$ cat config.mk
export PLATFORM = ihp-sg13g2
export DESIGN_NAME = machine_host_sequencer_flat
export DESIGN_NICKNAME = d
export VERILOG_FILES = /design/src/rtl/machine_pkg.sv /design/src/rtl/machine_host_sequencer_if.sv /design/src/rtl/seq_timer.sv /design/src/rtl/machine_host_sequencer.sv /design/src/flat_wrapper.sv
export SDC_FILE = /design/constraint.sdc
export NUM_CORES = 1
export LEC_CHECK = 0
export ABC_CLOCK_PERIOD_IN_PS = 1520
export BUFFER_PORTS_ARGS = -buffer_cell sg13g2_buf_2
export CAP_MARGIN = 20
export CELL_PAD_IN_SITES_DETAIL_PLACEMENT = 0
export CELL_PAD_IN_SITES_GLOBAL_PLACEMENT = 1
export CORE_ASPECT_RATIO = 1.1
export CORE_MARGIN = 20
export CORE_UTILIZATION = 42
export DETAILED_ROUTE_END_ITERATION = 8
export GPL_ROUTABILITY_DRIVEN = 0
export GPL_TIMING_DRIVEN = 0
export PLACE_DENSITY = 0.81
export SLEW_MARGIN = 10
export SYNTH_ARGS = -nofsm -noshare
export SYNTH_HDL_FRONTEND = slang
export SYNTH_SLANG_ARGS = --single-unit
export TNS_END_PERCENT = 5
$ cat constraint.sdc
create_clock -name clk -period 1.52 [get_ports clk]
set_input_delay 0.076 -clock clk [delete_from_list [all_inputs] [get_ports clk]]
set_output_delay 0.076 -clock clk [all_outputs]
set_load 0.02 [all_outputs]
$ cat src/rtl/machine_pkg.sv
`default_nettype none
// ---------------------------------------------------------------------------
// machine_pkg : machine status codes and host sequencer state encoding
// Rev 1.0
// ---------------------------------------------------------------------------
package machine_pkg;

   localparam logic [1:0] MST_IDLE = 2'b00;
   localparam logic [1:0] MST_LOAD = 2'b10;
   localparam logic [1:0] MST_PROC = 2'b01;
   localparam logic [1:0] MST_READ = 2'b11;

   // Shared timer width: must hold TIMEOUT-1 for the largest timeout.
   localparam int c_TMO_W = 21;

   typedef enum logic [2:0] {
      IDLE  = 3'd0,
      LOAD  = 3'd1,
      LHOLD = 3'd2,
      PROC  = 3'd3,
      RWAIT = 3'd4,
      ROUT  = 3'd5
   } seq_state_t;

endpackage
`default_nettype wire

$ cat src/rtl/machine_host_sequencer_if.sv
`default_nettype none
// ---------------------------------------------------------------------------
// machine_host_sequencer_if : pixel streams, job control and machine bus
// Rev 1.0
// ---------------------------------------------------------------------------
interface machine_host_sequencer_if #(
   parameter int ADDR_W = 16,
   parameter int DATA_W = 8
);
   logic              start;
   logic              in_valid;
   logic [DATA_W-1:0] in_data;
   logic              in_ready;
   logic              out_valid;
   logic [DATA_W-1:0] out_data;
   logic              out_ready;
   logic              busy;
   logic              done;
   logic              err;
   logic [1:0]        m_status;
   logic [ADDR_W-1:0] m_addr;
   logic [DATA_W-1:0] m_data;
   logic              m_end_process;
   logic [DATA_W-1:0] m_out;

   modport master (
      input  start, in_valid, in_data, out_ready, m_end_process, m_out,
      output in_ready, out_valid, out_data, busy, done, err, m_status, m_addr, m_data
   );

   modport slave (
      output start, in_valid, in_data, out_ready, m_end_process, m_out,
      input  in_ready, out_valid, out_data, busy, done, err, m_status, m_addr, m_data
   );
endinterface
`default_nettype wire

$ cat src/rtl/seq_timer.sv
`default_nettype none
// ---------------------------------------------------------------------------
// seq_timer : loadable down-counter that parks at zero, with a zero flag
// Rev 1.0
// ---------------------------------------------------------------------------
module seq_timer #(
   parameter int WIDTH = 21
) (
   input  logic             clk,
   input  logic             rst,
   input  logic             i_load,
   input  logic [WIDTH-1:0] i_value,
   output logic             o_zero
);
   logic [WIDTH-1:0] r_cnt;

   always_ff @(posedge clk or posedge rst) begin
      if (rst) begin
         r_cnt <= '0;
      end else if (i_load) begin
         r_cnt <= i_value;
      end else if (r_cnt != '0) begin
         r_cnt <= r_cnt - WIDTH'(1);
      end
   end

   assign o_zero = (r_cnt == '0);
endmodule
`default_nettype wire

$ cat src/rtl/machine_host_sequencer.sv
`default_nettype none
// ---------------------------------------------------------------------------
// machine_host_sequencer : load / process / read sequencer for the machine
// Rev 1.0
// ---------------------------------------------------------------------------
module machine_host_sequencer
   import machine_pkg::*;
#(
   parameter int IMG_W   = 256,
   parameter int OUT_W   = 127,
   parameter int ADDR_W  = 16,
   parameter int DATA_W  = 8,
   parameter int RD_LAT  = 2,
   parameter int TIMEOUT = 1048576
) (
   input  logic                     clk,
   input  logic                     rst,
   machine_host_sequencer_if.master bus
);
   localparam logic [ADDR_W-1:0]  c_LAST_IN  = ADDR_W'(IMG_W * IMG_W - 1);
   localparam logic [ADDR_W-1:0]  c_LAST_OUT = ADDR_W'(OUT_W * OUT_W - 1);
   localparam logic [c_TMO_W-1:0] c_TMO_LOAD = c_TMO_W'((TIMEOUT > 0) ? (TIMEOUT - 1) : 0);
   localparam logic [c_TMO_W-1:0] c_RD_LOAD  = c_TMO_W'((RD_LAT > 0) ? (RD_LAT - 1) : 0);

   seq_state_t        r_state;
   logic [ADDR_W-1:0] r_pix_cnt;
   logic              r_in_ready;
   logic              r_out_valid;
   logic [DATA_W-1:0] r_out_data;
   logic              r_busy;
   logic              r_done;
   logic              r_err;
   logic [1:0]        r_m_status;
   logic [ADDR_W-1:0] r_m_addr;
   logic [DATA_W-1:0] r_m_data;

   logic               w_tmr_load;
   logic [c_TMO_W-1:0] w_tmr_value;
   logic               w_tmr_zero;

   // One timer serves both waits: it is armed on entry to PROC and RWAIT.
   always_comb begin
      w_tmr_load  = 1'b0;
      w_tmr_value = c_TMO_LOAD;
      case (r_state)
         LHOLD: w_tmr_load = 1'b1;
         PROC: begin
            if (bus.m_end_process) begin
               w_tmr_load  = 1'b1;
               w_tmr_value = c_RD_LOAD;
            end
         end
         ROUT: begin
            if (bus.out_ready && (r_m_addr != c_LAST_OUT)) begin
               w_tmr_load  = 1'b1;
               w_tmr_value = c_RD_LOAD;
            end
         end
         default: ;
      endcase
   end

   seq_timer #(.WIDTH(c_TMO_W)) u_timer (
      .clk     (clk),
      .rst     (rst),
      .i_load  (w_tmr_load),
      .i_value (w_tmr_value),
      .o_zero  (w_tmr_zero)
   );

   always_ff @(posedge clk or posedge rst) begin
      if (rst) begin
         r_state     <= IDLE;
         r_pix_cnt   <= '0;
         r_in_ready  <= 1'b0;
         r_out_valid <= 1'b0;
         r_out_data  <= '0;
         r_busy      <= 1'b0;
         r_done      <= 1'b0;
         r_err       <= 1'b0;
         r_m_status  <= MST_IDLE;
         r_m_addr    <= '0;
         r_m_data    <= '0;
      end else begin
         case (r_state)
            IDLE: begin
               if (bus.start) begin
                  r_busy     <= 1'b1;
                  r_done     <= 1'b0;
                  r_err      <= 1'b0;
                  r_m_status <= MST_LOAD;
                  r_pix_cnt  <= '0;
                  r_in_ready <= 1'b1;
                  r_state    <= LOAD;
               end
            end
            LOAD: begin
               if (bus.in_valid) begin
                  r_m_addr  <= r_pix_cnt;
                  r_m_data  <= bus.in_data;
                  r_pix_cnt <= r_pix_cnt + ADDR_W'(1);
                  if (r_pix_cnt == c_LAST_IN) begin
                     r_in_ready <= 1'b0;
                     r_state    <= LHOLD;
                  end
               end
            end
            LHOLD: begin
               r_m_status <= MST_PROC;
               r_state    <= PROC;
            end
            PROC: begin
               // end_process takes priority over a timeout in the same cycle.
               if (bus.m_end_process) begin
                  r_m_status <= MST_READ;
                  r_m_addr   <= '0;
                  r_state    <= RWAIT;
               end else if ((TIMEOUT != 0) && w_tmr_zero) begin
                  r_err      <= 1'b1;
                  r_busy     <= 1'b0;
                  r_m_status <= MST_IDLE;
                  r_state    <= IDLE;
               end
            end
            RWAIT: begin
               if (w_tmr_zero) begin
                  r_out_data  <= bus.m_out;
                  r_out_valid <= 1'b1;
                  r_state     <= ROUT;
               end
            end
            ROUT: begin
               if (bus.out_ready) begin
                  r_out_valid <= 1'b0;
                  if (r_m_addr == c_LAST_OUT) begin
                     r_m_status <= MST_IDLE;
                     r_busy     <= 1'b0;
                     r_done     <= 1'b1;
                     r_state    <= IDLE;
                  end else begin
                     r_m_addr <= r_m_addr + ADDR_W'(1);
                     r_state  <= RWAIT;
                  end
               end
            end
            default: r_state <= IDLE;
         endcase
      end
   end

   assign bus.in_ready  = r_in_ready;
   assign bus.out_valid = r_out_valid;
   assign bus.out_data  = r_out_data;
   assign bus.busy      = r_busy;
   assign bus.done      = r_done;
   assign bus.err       = r_err;
   assign bus.m_status  = r_m_status;
   assign bus.m_addr    = r_m_addr;
   assign bus.m_data    = r_m_data;
endmodule
`default_nettype wire
$ cat src/flat_wrapper.sv
// flat-port wrapper written by rule: the top's interface ports become plain ports
module machine_host_sequencer_flat import machine_pkg::*;
#(
   parameter int IMG_W   = 256,
   parameter int OUT_W   = 127,
   parameter int ADDR_W  = 16,
   parameter int DATA_W  = 8,
   parameter int RD_LAT  = 2,
   parameter int TIMEOUT = 1048576
)
  (clk, rst, bus_start, bus_in_valid, bus_in_data, bus_out_ready, bus_m_end_process, bus_m_out, bus_in_ready, bus_out_valid, bus_out_data, bus_busy, bus_done, bus_err, bus_m_status, bus_m_addr, bus_m_data);
  machine_host_sequencer_if #(.ADDR_W(ADDR_W), .DATA_W(DATA_W)) bus_i ();
  input  logic clk;
  input  logic rst;
  input wire logic [$bits(bus_i.start)-1:0] bus_start;
  input wire logic [$bits(bus_i.in_valid)-1:0] bus_in_valid;
  input wire logic [$bits(bus_i.in_data)-1:0] bus_in_data;
  input wire logic [$bits(bus_i.out_ready)-1:0] bus_out_ready;
  input wire logic [$bits(bus_i.m_end_process)-1:0] bus_m_end_process;
  input wire logic [$bits(bus_i.m_out)-1:0] bus_m_out;
  output wire logic [$bits(bus_i.in_ready)-1:0] bus_in_ready;
  output wire logic [$bits(bus_i.out_valid)-1:0] bus_out_valid;
  output wire logic [$bits(bus_i.out_data)-1:0] bus_out_data;
  output wire logic [$bits(bus_i.busy)-1:0] bus_busy;
  output wire logic [$bits(bus_i.done)-1:0] bus_done;
  output wire logic [$bits(bus_i.err)-1:0] bus_err;
  output wire logic [$bits(bus_i.m_status)-1:0] bus_m_status;
  output wire logic [$bits(bus_i.m_addr)-1:0] bus_m_addr;
  output wire logic [$bits(bus_i.m_data)-1:0] bus_m_data;
  assign bus_i.start = bus_start;
  assign bus_i.in_valid = bus_in_valid;
  assign bus_i.in_data = bus_in_data;
  assign bus_i.out_ready = bus_out_ready;
  assign bus_i.m_end_process = bus_m_end_process;
  assign bus_i.m_out = bus_m_out;
  assign bus_in_ready = bus_i.in_ready;
  assign bus_out_valid = bus_i.out_valid;
  assign bus_out_data = bus_i.out_data;
  assign bus_busy = bus_i.busy;
  assign bus_done = bus_i.done;
  assign bus_err = bus_i.err;
  assign bus_m_status = bus_i.m_status;
  assign bus_m_addr = bus_i.m_addr;
  assign bus_m_data = bus_i.m_data;
  machine_host_sequencer #(.IMG_W(IMG_W), .OUT_W(OUT_W), .ADDR_W(ADDR_W), .DATA_W(DATA_W), .RD_LAT(RD_LAT), .TIMEOUT(TIMEOUT)) u_core (.clk(clk), .rst(rst), .bus(bus_i));
endmodule
==> results of run 1 <==
what timing repair did:
item	CTS	global route
endpoints found under the hold margin	17	0
endpoints found under the setup margin	59	60
setup buffers	10	25
pin swaps	7	14
resized for setup	39	37
cloned	0	0
hold buffers	17	0
logic make-up after synthesis:
kind of cell | share of synthesized area (%)
and+or+nand+nor | 20.6
DFF | 51.8
buffers and inverters | 5.03
AOI/OAI and AO/OA | 15.1
xor gates and xnor gates | 3.11
muxes | 4.37
power by group:
part / total (mW) / internal [mW] / switching (mW)
Combinational: 0.489 / 0.240 / 0.250
Sequential: 3.05 / 2.94 / 0.118
Clock: 1.33 / 0.795 / 0.536
how the worst max path moves through the flow:
stage	cells after the start	slack, ps	startpoint	end
after floorplan	9	150	u_core.bus.m_addr[5]	u_core.u_timer.r_cnt[1]
after global placement	9	-140	u_core.u_timer.r_cnt[0]	u_core.u_timer.r_cnt[2]
after detailed placement	11	-420	u_core.bus.m_addr[5]	u_core.u_timer.r_cnt[3]
after CTS	7	-10	u_core.r_pix_cnt[0]	u_core.bus.in_ready
after global routing	10	-40	u_core.bus.m_addr[6]	u_core.bus.m_addr[0]
final	8	10	u_core.bus.m_addr[11]	u_core.bus.m_addr[0]
synth_stat cells:
cell type | n | area share, %
nor2b_1 | 15 | 1.8
and4_1 | 2 | 0.39
xor2_1 | 8 | 1.6
nor3_1 | 21 | 2.5
nand3_1 | 15 | 1.8
nor4_1 | 6 | 0.87
buf_8 | 2 | 0.63
nor2_2 | 2 | 0.29
and3_1 | 2 | 0.34
buf_4 | 1 | 0.19
nand4_1 | 8 | 1.2
a22oi_1 | 10 | 1.5
buf_2 | 8 | 0.97
nand2b_1 | 6 | 0.73
nor2_1 | 38 | 3.7
o21ai_1 | 65 | 7.9
or2_1 | 3 | 0.36
mux2_1 | 18 | 4.4
or3_1 | 2 | 0.34
dfrbpq_1 | 79 | 52
a21oi_1 | 36 | 4.4
buf_1 | 22 | 2.1
a221oi_1 | 2 | 0.39
and2_1 | 14 | 1.7
nor4_2 | 2 | 0.58
or4_1 | 1 | 0.19
nand3b_1 | 3 | 0.51
a21o_1 | 6 | 1.0
xnor2_1 | 8 | 1.6
nand2_1 | 33 | 3.2
inv_1 | 15 | 1.1
metrics by stage:
step                      setup slack (ps)  cells  setup TNS [ps]  hold WS (ps)
after floorplan                        152    453               0           205
after global placement                -138    513           -3620           258
after detailed placement              -417    544           -9900           266
after CTS                            -14.7    586           -26.5          17.6
after global routing                 -40.2    611            -338          25.5
final                                 11.7    611               0          33.6
cell type report:
type	count	area (um2)	area share, %
Inverter	15	83.5	0.870
Multi-Input combinational cell	326	3370	35.1
Sequential cell	79	3880	40.5
Clock buffer	17	392	4.09
Timing Repair Buffer	143	1490	15.5
Buffer	30	367	3.82
Clock inverter	1	5.44	0.0568
sequential cells by signal, indices dropped and copies added, names as in the netlist:
signal                cells
u_core.u_timer.r_cnt     21
u_core.bus.m_addr        16
u_core.r_pix_cnt         16
u_core.bus.m_data         8
u_core.bus.out_data       8
u_core.r_state            3
u_core.bus.m_status       2
u_core.bus.busy           1
u_core.bus.done           1
u_core.bus.err            1
u_core.bus.in_ready       1
u_core.bus.out_valid      1
layer usage:
| layer | share of wire (%) | vias up | GRT usage (%) |
|---|---|---|---|
| Metal5 | 0 | - | 0 |
| Metal4 | 4.3 | 0 | 0.201 |
| Metal3 | 40 | 100 | 10.5 |
| Metal2 | 55 | 1742 | 20.5 |
| Metal1 | - | 1959 | - |
worst max-delay path, cell delays in order, from the launching register on:
cell,delay [ps]
dfrbpq_1,210
nand4_1,210
nand2b_2,180
o21ai_1,160
buf_2,120
and2_2,170
buf_8,110
buf_4,120
o21ai_1,100
==> impl_results.md, run 1 <==
- Final Skew: 3.19 ps
- DP Area: around 8200 um2
- DRT Wirelength: 16500 um
- Vias in the first global route: 3806
- Status: complete, but fails checks
- Area grow syn2layout: 28.4%
- ANT cells: 0
- Routed wl Metal4: 704 um
- Most common cell after layout, fill and taps aside: buf_2
- Initial DRC Count: 236
- Min-Delay Path Class: in -> reg
- Clk slew on worst S/H paths: 30 ps
- # setup viols final: 0
- Metal2 WL: between 9000 and 10000 um
- Initial antenna violation count: 0
- Nets@finish: roughly 630
- Most frequent cells in the layout: buf_2, dfrbpq_1, o21ai_1
- Crit share post-route: around 99%
- Max-cap violations: 0
- Yosys reg bits: 79
- First-pass GRT wire length: between 20000 and 30000 um
- Total number of vias: 3801
- Unrepaired setup endpoints after global routing: yes
- Congestion Overflow GR: 0
- Tapcell count: 0
- Clock Sinks: 79
- Static Leak: roughly 550 nW
- IO buf count: 60
- Fin area: between 9000 and 10000 um2
- Die Y: approximately 180 um
- Peak supply drop: 0.00799 V
- Post-Syn Area per Cell: between 15 and 20 um2
- Std cell rows: 36
- Data arrival, critical path: 1710 ps
- Max_slew headroom: 89.1%
- Gr usage total: 7.44%
- Utilization after layout: 55.6%
- HPWL Detailed: 11900 um
- Hold Path Stages: 4
- Failing checks: max-fanout violations
- Critical path peak fanout: 8
- Pin count of the biggest net entering global routing: 17
- Starting density of the core: 43.3%
- CTS buffer count: 17
- Post-Syn Instances: 453
- Share of cells above drive strength 1: 24.1%
- Worst Tran Pin Value: 273 ps
- R2R Path End: u_core.bus.m_addr[0]
- Ys Warns: 1
- Clock root cell: buf_4
- Reg2reg setup slack: 10 ps
- Die area: 30100 um2
- Die W: 167 um
- CTS tree: built
- Fillers: approximately 940
- CP Capture Type: flop
- Hold path start: bus_out_ready
- Synth Net Count: 475
- Cell variety after synth: 31
- Fin crit period: ~1500 ps
- Max-fanout violation count: 1
- DR WL Metal3: 6670 um
- Pwr/cell area: 508 nW/um2
- Worst r2r src: u_core.bus.m_addr[11]
- Final Power: roughly 4.9 mW
- CORE AREA: 17200 um2
- Max Root-Sink Buffers: 2
- Hold Violations, Final: 0
- Slew Viols, Final: 0
- Drt wl/cell: 27.0 um
- Vias per inst: 6.22
- DRT antenna net count: 0
- Worst Setup Path Type: reg -> reg
- I/O pins: 61
- Worst Path Required: 1720 ps
- Highest clock rate: 663 MHz
- Remaining DRCs: 0
- Pre-antenna DRT Iters: 4
- Clock latency on the worst-skew pair: around 330 ps
- H-tree depth: 4
- Post-synthesis sequential area ratio: 51.8%
- Hold path endpoint: u_core.bus.out_valid
- FF-to-FF path depth: 8
- Mapped Area: 7470 um2
- Startpoint Class: flop
No activity file was read; power rests on OpenSTA's default activity.
==> run 2: changes to the inputs <==
==> constraint.sdc (replaced) <==
create_clock -name clk -period 1.52 [get_ports clk]
set_input_delay 0.304 -clock clk [delete_from_list [all_inputs] [get_ports clk]]
set_output_delay 0.304 -clock clk [all_outputs]
set_load 0.02 [all_outputs]
==> run 2 against run 1 <==
Compared with the run above:
- largest power group unchanged
- the flow still finishes with violations (max-fanout violations)
- wire length down 2.1%
- sequential share of layout area up 1.2 points
- cell count down 2.8%
==> impl_results.md, run 2 (same netlist as run 1, synthesis figures left out) <==
- Worst Tran Pin Value: 268 ps (was 273 ps)
- Peak supply drop: 0.00799 V (about the same)
- DRT Wirelength: 16200 um (was 16500 um)
- Die Y: 180 um (unchanged)
- ANT cells: 0 (unchanged)
- Worst Path Required: 1720 ps (about the same)
- Inst Count DP: 544 (unchanged)
- DR WL Metal3: 6660 um (was 6670 um)
- CP max stage cell: dfrbpq_2 (was dfrbpq_1)
- Std cell rows: 36 (unchanged)
- Clock root cell: buf_4 (unchanged)
- Failing checks: max-fanout violations (unchanged)
- Data arrival, critical path: 1690 ps (was 1710 ps)
- Crit path max-delay family: buffers and inverters (was simple AND/OR/NAND/NOR gates)
- Clock latency on the worst-skew pair: 340 ps (was 330 ps)
- Tapcell count: 0 (unchanged)
- Most frequent cells in the layout: buf_2, dfrbpq_1, o21ai_1 (unchanged)
- Nets@finish: 617 (was 634)
- Remaining DRCs: 0 (unchanged)
- Seq. cell area: 3880 um2 (unchanged)
- Crit share post-route: 98.0% (was 99.2%)
- CP cell instances: nor4_2 -> nand4_1 -> buf_2 -> o21ai_1 -> buf_2 -> and2_2 -> buf_8 -> buf_4 -> o21ai_1 (was nand4_1 -> nand2b_2 -> o21ai_1 -> buf_2 -> and2_2 -> buf_8 -> buf_4 -> o21ai_1)
- CORE AREA: 17200 um2 (unchanged)
- Gr usage total: 7.29% (was 7.44%)
- Pwr/cell area: 520 nW/um2 (was 508 nW/um2)
- DRT antenna net count: 0 (unchanged)
- Initial DRC Count: 229 (was 236)
- IO buf count: 60 (unchanged)
- Worst Setup Path Type: reg -> reg (unchanged)
- Metal2 WL: 8790 um (was 9130 um)
- Max FFs per register: 21 (unchanged)
- Max-cap violations: 0 (unchanged)
- Congestion Overflow GR: 0 (unchanged)
- Clk slew on worst S/H paths: 30 ps (about the same)
- Highest clock rate: 672 MHz (was 663 MHz)
- Fin crit period: 1490 ps (was 1510 ps)
- Max Root-Sink Buffers: 2 (unchanged)
- Hold-fix buffers at CTS: 0 (was 17)
- # setup viols final: 0 (unchanged)
- Most common cell after layout, fill and taps aside: buf_2 (unchanged)
- Pre-antenna DRT Iters: 4 (unchanged)
- Max-fanout violation count: 1 (unchanged)
- Static Leak: 557 nW (was 546 nW)
- Most flop-heavy register: u_core.u_timer.r_cnt (unchanged)
- Final Power: 4.84 mW (was 4.87 mW)
- Starting density of the core: 43.3% (unchanged)
- Vias per inst: 6.29 (was 6.22)
- I/O pins: 61 (unchanged)
- Vias in the first global route: 3732 (was 3806)
- Drt wl/cell: 27.2 um (was 27.0 um)
- CTS tree: built (unchanged)
- Startpoint Class: flop (unchanged)
- Total number of vias: 3736 (was 3801)
- Critical path peak fanout: 8 (unchanged)
- Non-Filler Instances: 594 (was 611)
- CTS buffer count: 17 (unchanged)
- Fillers: 965 (was 943)
- Footprint of the multi-input gates: 3370 um2 (unchanged)
- Pin count of the biggest net entering global routing: 17 (unchanged)
- Die W: 167 um (unchanged)
- First-pass GRT wire length: 25000 um (was 25500 um)
- CP Capture Type: flop (unchanged)
- HPWL Detailed: 11900 um (unchanged)
- Unrepaired setup endpoints after global routing: yes (unchanged)
- Status: complete, but fails checks (unchanged)
- Initial antenna violation count: 0 (unchanged)
- Max_slew headroom: 89.3% (was 89.1%)
- Routed wl Metal4: 701 um (was 704 um)
- Hold Violations, Final: 0 (unchanged)
- Clock Sinks: 79 (unchanged)
- Area grow syn2layout: 24.6% (was 28.4%)
- Worst Path Buf+Inv: 4 (was 3)
- H-tree depth: 4 (unchanged)
- Slew Viols, Final: 0 (unchanged)
- Worst hold slack: 156 ps (was 33.6 ps)
- Largest stage delay on the critical path: 210 ps (about the same)
- Final Skew: 3.29 ps (was 3.19 ps)
- Min-Delay Path Class: in -> reg (unchanged)
- Share of cells above drive strength 1: 24.7% (was 24.1%)
- Die area: 30100 um2 (unchanged)
## run 2: cell count changes in the layout (fill, tap and decap cells not counted), sizes merged
cell and delta:
dlygate4sd3 -17
## run 2: final timing paths
path | endpoint | cells after the start | start | slack (ps)
setup reg to reg | u_core.bus.m_addr[0] | 9 | u_core.bus.m_addr[6] | 30
setup / recovery | u_core.bus.m_addr[0] | 9 | u_core.bus.m_addr[6] | 30
max in group asynchronous | u_core.bus.m_data[6] | 7 | rst | 300
hold reg to reg | u_core.u_timer.r_cnt[20] | 2 | u_core.u_timer.r_cnt[20] | 270
hold / removal | u_core.bus.m_data[7] | 2 | bus_in_data[7] | 160
min in group asynchronous | u_core.r_pix_cnt[2] | 4 | rst | 430
## run 2: timing repair
item / in CTS / in global routing
hold endpoints to repair: 0 / 0
setup endpoints to repair: 59 / 60
gates resized for setup: 39 / 37
setup buffers: 10 / 25
pin swaps: 7 / 14
## run 2: where the power goes
part	internal, mW	switching [mW]
clock	0.795	0.536
combinational	0.216	0.243
sequential	2.94	0.117
## run 2: layer usage
metal	part of all wire (%)	track usage, %
Metal2	54	19.8
Metal3	41	10.4
Metal4	4.3	0.201
Metal5	0	0
## run 2: metrics by stage
step	util, %	instance area [um2]	setup WS [ps]	setup TNS (ps)
3_5_place_dp	47.8	8240	-417	-10510
3_3_place_gp	46.5	8020	-138	-4850
4_1_cts	51.3	8850	-14.7	-26.5
5_1_grt	54.0	9310	-42.3	-378
6_report	54.0	9310	30.8	0
2_1_floorplan	-	7470	152	0
## run 2: area by class of cell
class,count,share of cell area [%]
Sequential cell,79,41.7
Multi-Input combinational cell,326,36.2
Timing Repair Buffer,126,13.0
Clock buffer,17,4.21
Buffer,30,3.94
Inverter,15,0.896
Clock inverter,1,0.0584
## run 2: worst reg2reg max path: cells and delay by family, from the launching register on
kind / cells / stage delay [ps]
AOI/OAI and AO/OA: 2 / 250
buffers and inverters: 4 / 470
DFF: 1 / 210
and+or+nand+nor: 3 / 440
